<file path="src/rtl/rs_cmd_pkg.sv">
`default_nettype none
// ============================================================================
//  Module      : rs_cmd_pkg
//  Description : Shared types and constants for the rs flip-flop command
//                stage: arbitration FSM state encoding, default debounce
//                length and command-counter width, and a helper that sizes
//                the debounce counter.
//  Revision    : 1.0  initial release
// ============================================================================
package rs_cmd_pkg;

   // Default number of consecutive stable cycles before a debounced level moves
   localparam int unsigned c_debounce_cycles_dflt = 4;

   // Default width of the issued-command counter
   localparam int unsigned c_cnt_w_dflt = 8;

   // Arbitration FSM states
   typedef enum logic [0:0] {
      IDLE         = 1'b0,
      WAIT_RELEASE = 1'b1
   } state_t;

   // Width of a counter that must be able to hold the value 'cycles'
   function automatic int unsigned db_cnt_w(input int unsigned cycles);
      return $clog2(cycles + 1);
   endfunction

endpackage : rs_cmd_pkg
`default_nettype wire

</file>
<file path="src/rtl/btn_debounce.sv">
`default_nettype none
// ============================================================================
//  Module      : btn_debounce
//  Description : Two-flop synchroniser followed by a stable-level counter for
//                one raw push-button. The debounced level only changes once
//                the synchronised input has disagreed with it for
//                DEBOUNCE_CYCLES consecutive cycles; any agreeing cycle
//                restarts the count.
//  Ports       : clk    - system clock, rising edge
//                rst    - asynchronous active-high reset
//                btn_in - raw button, asynchronous to clk
//                db_out - debounced, synchronous button level
//  Revision    : 1.0  initial release
// ============================================================================
module btn_debounce
   import rs_cmd_pkg::*;
#(
   parameter int unsigned DEBOUNCE_CYCLES = c_debounce_cycles_dflt
) (
   input  logic clk,
   input  logic rst,
   input  logic btn_in,
   output logic db_out
);

   localparam int unsigned      c_cw   = db_cnt_w(DEBOUNCE_CYCLES);
   localparam logic [c_cw-1:0]  c_last = c_cw'(DEBOUNCE_CYCLES - 1);
   localparam logic [c_cw-1:0]  c_one  = c_cw'(1);

   logic            r_sync1;
   logic            r_sync2;
   logic            r_db;
   logic [c_cw-1:0] r_cnt;

   // r_sync1 may go metastable; only r_sync2 is used by the logic below
   always_ff @(posedge clk or posedge rst) begin
      if (rst) begin
         r_sync1 <= 1'b0;
         r_sync2 <= 1'b0;
      end else begin
         r_sync1 <= btn_in;
         r_sync2 <= r_sync1;
      end
   end

   always_ff @(posedge clk or posedge rst) begin
      if (rst) begin
         r_db  <= 1'b0;
         r_cnt <= '0;
      end else if (r_sync2 == r_db) begin
         r_cnt <= '0;
      end else if (r_cnt == c_last) begin
         // This is the DEBOUNCE_CYCLES-th consecutive disagreeing sample
         r_db  <= r_sync2;
         r_cnt <= '0;
      end else begin
         r_cnt <= r_cnt + c_one;
      end
   end

   assign db_out = r_db;

endmodule : btn_debounce
`default_nettype wire

</file>
<file path="src/rtl/rs_cmd_gen.sv">
`default_nettype none
// ============================================================================
//  Module      : rs_cmd_gen
//  Description : Command stage in front of the rs flip-flop. Debounces the
//                set and reset buttons, detects presses, and arbitrates them
//                into single-cycle, mutually exclusive s / r pulses. A press
//                that arrives together with, or while, the other button is
//                active is rejected with a one-cycle conflict flag. After any
//                press the FSM ignores further presses until both buttons
//                are released.
//  Ports       : clk       - system clock, rising edge
//                rst       - asynchronous active-high reset
//                btn_set   - raw set button (asynchronous)
//                btn_reset - raw reset button (asynchronous)
//                s         - set command pulse
//                r         - reset command pulse
//                conflict  - one-cycle flag, press rejected
//                cmd_count - number of s/r pulses issued, wraps
//  Revision    : 1.0  initial release
// ============================================================================
module rs_cmd_gen
   import rs_cmd_pkg::*;
#(
   parameter int unsigned DEBOUNCE_CYCLES = c_debounce_cycles_dflt,
   parameter int unsigned CNT_W           = c_cnt_w_dflt
) (
   input  logic             clk,
   input  logic             rst,
   input  logic             btn_set,
   input  logic             btn_reset,
   output logic             s,
   output logic             r,
   output logic             conflict,
   output logic [CNT_W-1:0] cmd_count
);

   localparam logic [CNT_W-1:0] c_cnt_one = CNT_W'(1);

   logic             w_db_set;
   logic             w_db_reset;
   logic             r_prev_set;
   logic             r_prev_reset;
   logic             w_rise_set;
   logic             w_rise_reset;
   state_t           r_state;
   logic             r_s;
   logic             r_r;
   logic             r_conflict;
   logic [CNT_W-1:0] r_cmd_count;

   btn_debounce #(
      .DEBOUNCE_CYCLES (DEBOUNCE_CYCLES)
   ) u_db_set (
      .clk    (clk),
      .rst    (rst),
      .btn_in (btn_set),
      .db_out (w_db_set)
   );

   btn_debounce #(
      .DEBOUNCE_CYCLES (DEBOUNCE_CYCLES)
   ) u_db_reset (
      .clk    (clk),
      .rst    (rst),
      .btn_in (btn_reset),
      .db_out (w_db_reset)
   );

   assign w_rise_set   = w_db_set   & ~r_prev_set;
   assign w_rise_reset = w_db_reset & ~r_prev_reset;

   always_ff @(posedge clk or posedge rst) begin
      if (rst) begin
         r_prev_set   <= 1'b0;
         r_prev_reset <= 1'b0;
         r_state      <= IDLE;
         r_s          <= 1'b0;
         r_r          <= 1'b0;
         r_conflict   <= 1'b0;
         r_cmd_count  <= '0;
      end else begin
         r_prev_set   <= w_db_set;
         r_prev_reset <= w_db_reset;
         r_s          <= 1'b0;
         r_r          <= 1'b0;
         r_conflict   <= 1'b0;

         case (r_state)
            IDLE: begin
               if (w_rise_set && w_rise_reset) begin
                  r_conflict <= 1'b1;
                  r_state    <= WAIT_RELEASE;
               end else if (w_rise_set) begin
                  // The other button already held down means an ambiguous request
                  if (w_db_reset) begin
                     r_conflict <= 1'b1;
                  end else begin
                     r_s         <= 1'b1;
                     r_cmd_count <= r_cmd_count + c_cnt_one;
                  end
                  r_state <= WAIT_RELEASE;
               end else if (w_rise_reset) begin
                  if (w_db_set) begin
                     r_conflict <= 1'b1;
                  end else begin
                     r_r         <= 1'b1;
                     r_cmd_count <= r_cmd_count + c_cnt_one;
                  end
                  r_state <= WAIT_RELEASE;
               end
            end

            WAIT_RELEASE: begin
               // Presses are swallowed here; this is what makes a press
               // yield exactly one pulse however long it is held
               if (!w_db_set && !w_db_reset) begin
                  r_state <= IDLE;
               end
            end

            default: r_state <= IDLE;
         endcase
      end
   end

   assign s         = r_s;
   assign r         = r_r;
   assign conflict  = r_conflict;
   assign cmd_count = r_cmd_count;

endmodule : rs_cmd_gen
`default_nettype wire

</file>
<file path="config.mk">
export PLATFORM = asap7
export DESIGN_NAME = rs_cmd_gen
export DESIGN_NICKNAME = d
export VERILOG_FILES = /design/src/rtl/rs_cmd_pkg.sv /design/src/rtl/btn_debounce.sv /design/src/rtl/rs_cmd_gen.sv
export SDC_FILE = /design/constraint.sdc
export NUM_CORES = 1
export LEC_CHECK = 0
export BUFFER_PORTS_ARGS = -buffer_cell BUFx2_ASAP7_75t_R
export CAP_MARGIN = 20
export CORE_MARGIN = 1
export CORE_UTILIZATION = 25
export CORNER = TC
export CTS_BUF_LIST = BUFx4_ASAP7_75t_R BUFx8_ASAP7_75t_R
export CTS_CLUSTER_DIAMETER = 10
export DETAILED_ROUTE_END_ITERATION = 6
export PLACE_DENSITY_LB_ADDON = 0.25
export SLEW_MARGIN = 20
export SYNTH_ARGS = -nofsm -noshare
export SYNTH_HDL_FRONTEND = slang
export SYNTH_SLANG_ARGS = --single-unit
</file>
<file path="constraint.sdc">
# times in ps, capacitances in fF
create_clock -name clk -period 415 [get_ports clk]
set_input_delay 0 -clock clk [delete_from_list [all_inputs] [get_ports clk]]
set_output_delay 0 -clock clk [all_outputs]
set_load 5 [all_outputs]
</file>
==> impl_metrics.yaml, run 1 <==
outcome:
  status: "completed"
synthesis:
  synthFlopType: "DFFASRHQNx1"
  yosysMostFrequentCell: "DFFASRHQNx1"
  synth_commonest_cells: "DFFASRHQNx1 (26), INVx1 (23), AND2x2 (5)"
  yosysTopAreaCellShare_pct: 62.4
  yosysTopAreaCell: "DFFASRHQNx1"
  ys_ff_latch: 26
  avgSynthCellArea_um2: 0.170
  yosysSeqAreaShare_pct: 62.4
  ys_top_cells_by_area: "DFFASRHQNx1 (62%), INVx1 (6.4%), XNOR2x2 (4.1%)"
  syn_area_um2: 15.8
  synthCells: 93
  ys.warnings.count: 1
  ys_async_sr_fraction_pct: 100
  ys_types: 22
place:
  dpl-instance-area_um2: 19.6
  portBuffers: 14
  gp_congestion: 0.485
  hpwl_um: 161
critical_path:
  start_kind: "flop"
  ff2ff_path_depth: 5
  r2r_end: "cmd_count[7]"
  startpoint: "u_db_set.db_out"
  endpoint_kind: "flop"
  worstPathRequired_ps: 453
  critPathMaxFanout: 5
  rrSetupSlack_ps: 152
  crit_arrival_ps: 301
  r2r_start: "u_db_set.db_out"
  endpoint: "cmd_count[7]"
  path_class: "flop to flop"
timing:
  fin_crit_sh_pct: 63.4
  slew_violations: 0
  finalClockSkew_ps: 3.00
  fin_setup_tns_ps: 0
  finalHoldViolCount: 0
  rsz0062_at_grt: "no"
  fin_crit_ps: 263
  fmax_mhz: 3800
  max_slew_margin_pct: 29.7
  hold_ws_ps: 11.0
  setup_viol: 0
  worstMarginPinSlew_ps: 225
route:
  wl_per_cell_um: 1.06
  drc_errors: 0
  vias: 896
  drt-vias-per-instance: 4.44
  firstDrtPassIters: 2
  drt_wl_total_um: 215
  drtIter0Drc: 9
  ant_nets: 0
die:
  die_w_um: 9.95
  die_y_um: 9.95
  rows: 29
  core_area_um2: 61.7
  start_util_pct: 25.6
  io_pins: 15
  dieArea_um2: 99.0
clock_network:
  cts_root_buf: "BUFx4"
  clk_latency_ps: 53
  hold_buffers: 9
  cts_setup_buffers: 0
  clk_pin_slew_ps: 26
  cts_resized: 0
  cts_buffer_depth: 2
  cts.sinks: 26
  cts_max_level: 1
  cts_made_buffers: 3
  cts_tree: "done"
layout:
  layout.nets: 150
  syn2layout_area_growth_pct: 30.2
  num-fill-cells: 319
  fin_area_um2: 20.6
  utilization_pct: 33.3
  insertedDiodeCount: 0
  layout-drive-gt1-share_pct: 34.7
job:
  cap_violations: 0
grt:
  grt-ovfl-total: 0
  grt_use_total_pct: 2.87
  grt_max_degree: 27
  grt_pass1_wl_um: 364
  grt_pass1_vias: 872
power_and_ir_drop:
  p_sw_share_pct: 35.8
  fin_total_pwr_mw: 0.220
  powerDensity_mw_per_mm2: 10700
  comb_power_share_pct: 36.2
  power_switching_mw: 0.0790
  p_int_mw: 0.141
  p_seq_share_pct: 48.5
  power_frac_clock_pct: 15.3
  ir_drop_uv: 1730
  p_leak_nw: 12.6
hold_path:
  min_path_type: "input pin to flop"
[routing by layer]
layer / vias to the layer above / global-route usage, % / wire length [um]
M6: 0 / 0 / 0
M4: 12 / 1.12 / 13
M1: 346 / - / -
M2: 505 / 6.00 / 84
M3: 33 / 5.56 / 109
M7: - / 0 / 0
M5: 0 / 1.42 / 7
[power groups by stage]
stage / registers (mW) / clock network (mW) / logic [mW]
after floorplan: 0.106 / 0 / 0.0670
after global placement: 0.108 / 0 / 0.0784
after detailed placement: 0.109 / 0 / 0.0789
after CTS: 0.107 / 0.0351 / 0.0806
after global routing: 0.109 / 0.0367 / 0.0837
final: 0.107 / 0.0338 / 0.0797
[kinds of logic after synthesis]
logic type                Yosys count  synth area share (%)
buffers and inverters              25                  7.29
DFF                                26                  62.4
other                               1                 0.277
xor gates and xnor gates           11                  11.4
AOI/OAI and AO/OA                   9                  6.00
and+or+nand+nor                    21                  12.6
[state kept, by name, summed over array words and instances, names as in the netlist]
signal and count:
u_db_set.r_sync2 1, r_state 1, conflict 1, u_db_set.db_out 1
u_db_set.r_sync1 1, u_db_reset.r_sync1 1, u_db_reset.db_out 1, s 1
r_prev_set 1, cmd_count 8, r_prev_reset 1, u_db_reset.r_sync2 1
u_db_set.r_cnt 3, r 1, u_db_reset.r_cnt 3
[area by class of cell]
type                    instances  area, um2  share of cell area, %
flip-flops and latches         26       9.86                   47.9
clock buffers                   3      0.306                   1.49
inverters                      25       1.15                   5.60
tie cells                      26       1.14                   5.53
well taps                      58       1.69                   8.22
multi-input cells              41       4.75                   23.1
repair buffers                 23       1.68                   8.15
[critical path, cell delays in order, from the launching register on]
cell and delay (ps):
DFFASRHQNx1 87, INVx4 14, OR4x2 51, AO21x2 36
OR4x1 44, XNOR2x1 15
[worst min path at each step]
| stage | start | endpoint | slack [ps] | cells after the start |
|---|---|---|---|---|
| 4_1_cts | btn_set | u_db_set.r_sync1 | 10 | 5 |
| 3_3_place_gp | btn_set | u_db_set.r_sync1 | 5 | 1 |
| 6_report | btn_set | u_db_set.r_sync1 | 11 | 5 |
| 3_5_place_dp | btn_set | u_db_set.r_sync1 | 5 | 1 |
| 2_1_floorplan | btn_reset | u_db_reset.r_sync1 | -10 | 0 |
| 5_1_grt | btn_set | u_db_set.r_sync1 | 10 | 5 |
[metrics by stage]
step	cells	setup WS, ps
3_3_place_gp	190	158
4_1_cts	202	152
5_1_grt	202	144
6_report	202	152
3_5_place_dp	190	150
2_1_floorplan	118	159
[placed cells by master, fill, tap and decap left out]
cell type and instances:
AND2x2 5, AND4x2 1, AO21x1 3, AO21x2 1, AOI21x1 2, BUFx2 23, BUFx4 3, DFFASRHQNx1 26
INVx1 23, INVx2 1, INVx4 1, NAND2x1 2, NOR2x1 3, OA211x2 2, OAI21x1 1, OR2x2 1
OR2x4 2, OR3x1 4, OR4x1 1, OR4x2 2, TIEHIx1 26, XNOR2x1 3, XNOR2x2 4, XOR2x2 4
No activity file was read; power rests on OpenSTA's default activity.
==> run 2, diff against run 1 <==
==> constraint.sdc (replaced) <==
# times in ps, capacitances in fF
create_clock -name clk -period 220 [get_ports clk]
set_input_delay 0 -clock clk [delete_from_list [all_inputs] [get_ports clk]]
set_output_delay 0 -clock clk [all_outputs]
set_load 5 [all_outputs]
==> run 2 against run 1 <==
Against the previous run: the flow now finishes with violations (setup timing); clock-buffer cell count stayed put; sequential cell count stayed put; cell count up 7.9%; register-to-register slack worse by 170 ps; routed wire length increased by 8.4%; sequential power increased by 79%; setup slack worse by 170 ps; clock power up 110%; largest power group is now combinational logic.
==> impl_metrics.yaml, run 2 (synthesis results as in run 1) <==
layout:
  layout.nets: 165
  fin_area_um2: 21.9
  layout-drive-gt1-share_pct: 41.3
  syn2layout_area_growth_pct: 38.7
  layout_common_cells: "DFFASRHQNx1 (26), TIEHIx1 (26), BUFx2 (26), INVx1 (23), BUFx3 (12)"
  largest_reg_flops: 8
  insertedDiodeCount: 0
die:
  io_pins: 15
  start_util_pct: 25.6
  rows: 29
  die_y_um: 9.95
  dieArea_um2: 99.0
  core_area_um2: 61.7
  die_w_um: 9.95
power_and_ir_drop:
  powerDensity_mw_per_mm2: 20900
  p_leak_nw: 14.5
  ir_drop_uv: 3690
route:
  wl_per_cell_um: 1.07
  vias: 947
  drt_wl_total_um: 233
  drt-vias-per-instance: 4.34
  drc_errors: 0
  firstDrtPassIters: 2
  ant_nets: 0
  drtIter0Drc: 20
place:
  gp_congestion: 0.490
  dpl-instance-area_um2: 20.5
  portBuffers: 14
  hpwl_um: 176
critical_path:
  crit_arrival_ps: 274
  crit_buf_inv: 1
  crit_cells: 5
  r2r_end: "cmd_count[7]"
  start_kind: "flop"
  crit_slowest_cell: "DFFASRHQNx1"
  critPathMaxFanout: 4
  r2r_start: "u_db_set.db_out"
  path_class: "flop to flop"
  endpoint_kind: "flop"
  cp_cell_sequence: "INVx4 -> OR4x2 -> AO21x2 -> OR4x1 -> XNOR2x1"
  worstPathRequired_ps: 258
  slowest_delay_ps: 77
  rrSetupSlack_ps: -16
  ff2ff_path_depth: 5
  crit_family: "simple AND/OR/NAND/NOR gates"
hold_path:
  min-delay-start: "btn_set"
  min_path_type: "input pin to flop"
  hold_depth: 5
  min_to: "u_db_set.r_sync1"
timing:
  finalHoldViolCount: 0
  setup_slack_ps: -16.2
  finalClockSkew_ps: 2.81
  slew_violations: 0
  fin_setup_tns_ps: -68.6
  fin_crit_ps: 236
  rsz0062_at_grt: "yes"
  worstMarginPinSlew_ps: 53.9
  hold_ws_ps: 9.43
  setup_viol: 7
  max_slew_margin_pct: 83.2
  fmax_mhz: 4230
  fin_crit_sh_pct: 107
grt:
  grt_use_total_pct: 3.11
  use_m4_pct: 0.993
  m2_usage_pct: 6.77
  grt_pass1_vias: 932
  grt_max_degree: 19
  grt_pass1_wl_um: 399
  grt-ovfl-total: 0
  top_usage_layer: "M2"
  m3_usage_pct: 6.06
clock_network:
  cts_root_buf: "BUFx4"
  clk_pin_slew_ps: 27
  cts_resized: 0
  cts_tree: "done"
  cts_buffer_depth: 2
  cts_made_buffers: 3
  cts.sinks: 26
  cts_max_level: 1
  clk_latency_ps: 54
outcome:
  violations: "setup timing"
  status: "finished, violations left"
job:
  cap_violations: 0
[run 2: changes by cell type in the layout (fill, tap and decap cells not counted)]
cell / before / now
BUFx2: 23 / 26
BUFx3: 0 / 12
INVx3: 0 / 1
[run 2: what timing repair did]
item	in CTS	in global routing
hold buffers	12	0
pin swaps	2	1
setup buffers	1	1
hold endpoints to repair	10	0
setup endpoints to repair	7	7
cloned	0	0
[run 2: stage by stage]
stage / setup WS, ps / cells / utilization, % / power [mW]
global route: -22.7 / 218 / 35.5 / 0.474
CTS: -17.4 / 217 / 35.4 / 0.456
floorplan: -35.1 / 118 / - / 0.327
detailed placement: -18.2 / 200 / 33.2 / 0.381
finish: -16.2 / 218 / 35.5 / 0.457
global placement: -13.6 / 200 / 33.2 / 0.378
[run 2: final cells by class]
cell class	count	area (um2)
Inverter	25	1.15
Sequential cell	26	9.86
Timing Repair Buffer	38	2.95
Tie cell	26	1.14
Multi-Input combinational cell	41	4.75
Fill cell	303	39.8
Clock inverter	1	0.0729
Tap cell	58	1.69
Clock buffer	3	0.306
[run 2: report_power, final]
| group | leakage [nW] | switching, mW | internal (mW) |
|---|---|---|---|
| sequential | 4.25 | 0.0282 | 0.164 |
| combinational | 9.79 | 0.0899 | 0.105 |
| clock | 0.435 | 0.0434 | 0.0269 |
[run 2: worst max-delay path by stage]
stage                     from           end  slack [ps]
6_report       u_db_set.db_out  cmd_count[7]         -16
2_1_floorplan  u_db_set.db_out  cmd_count[7]         -35
5_1_grt        u_db_set.db_out  cmd_count[7]         -23
3_3_place_gp           r_state  cmd_count[7]         -14
4_1_cts        u_db_set.db_out  cmd_count[7]         -17
3_5_place_dp           r_state  cmd_count[7]         -18
[run 2: worst reg2reg max path, delay by kind of cell, from the launching register on]
kind | cells | stage delay [ps]
DFF | 1 | 77
AOI/OAI and AO/OA | 1 | 30
xor gates and xnor gates | 1 | 14
buffers and inverters | 1 | 11
and+or+nand+nor | 2 | 88
[run 2: per-layer routing]
metal / wire, um / vias up / share of wire [%]
M1: - / 379 / -
M2: 94 / 511 / 40
M3: 115 / 44 / 49
M4: 13 / 13 / 5.6
M5: 9 / 0 / 3.9
M6: 0 / 0 / 0
M7: 0 / - / 0
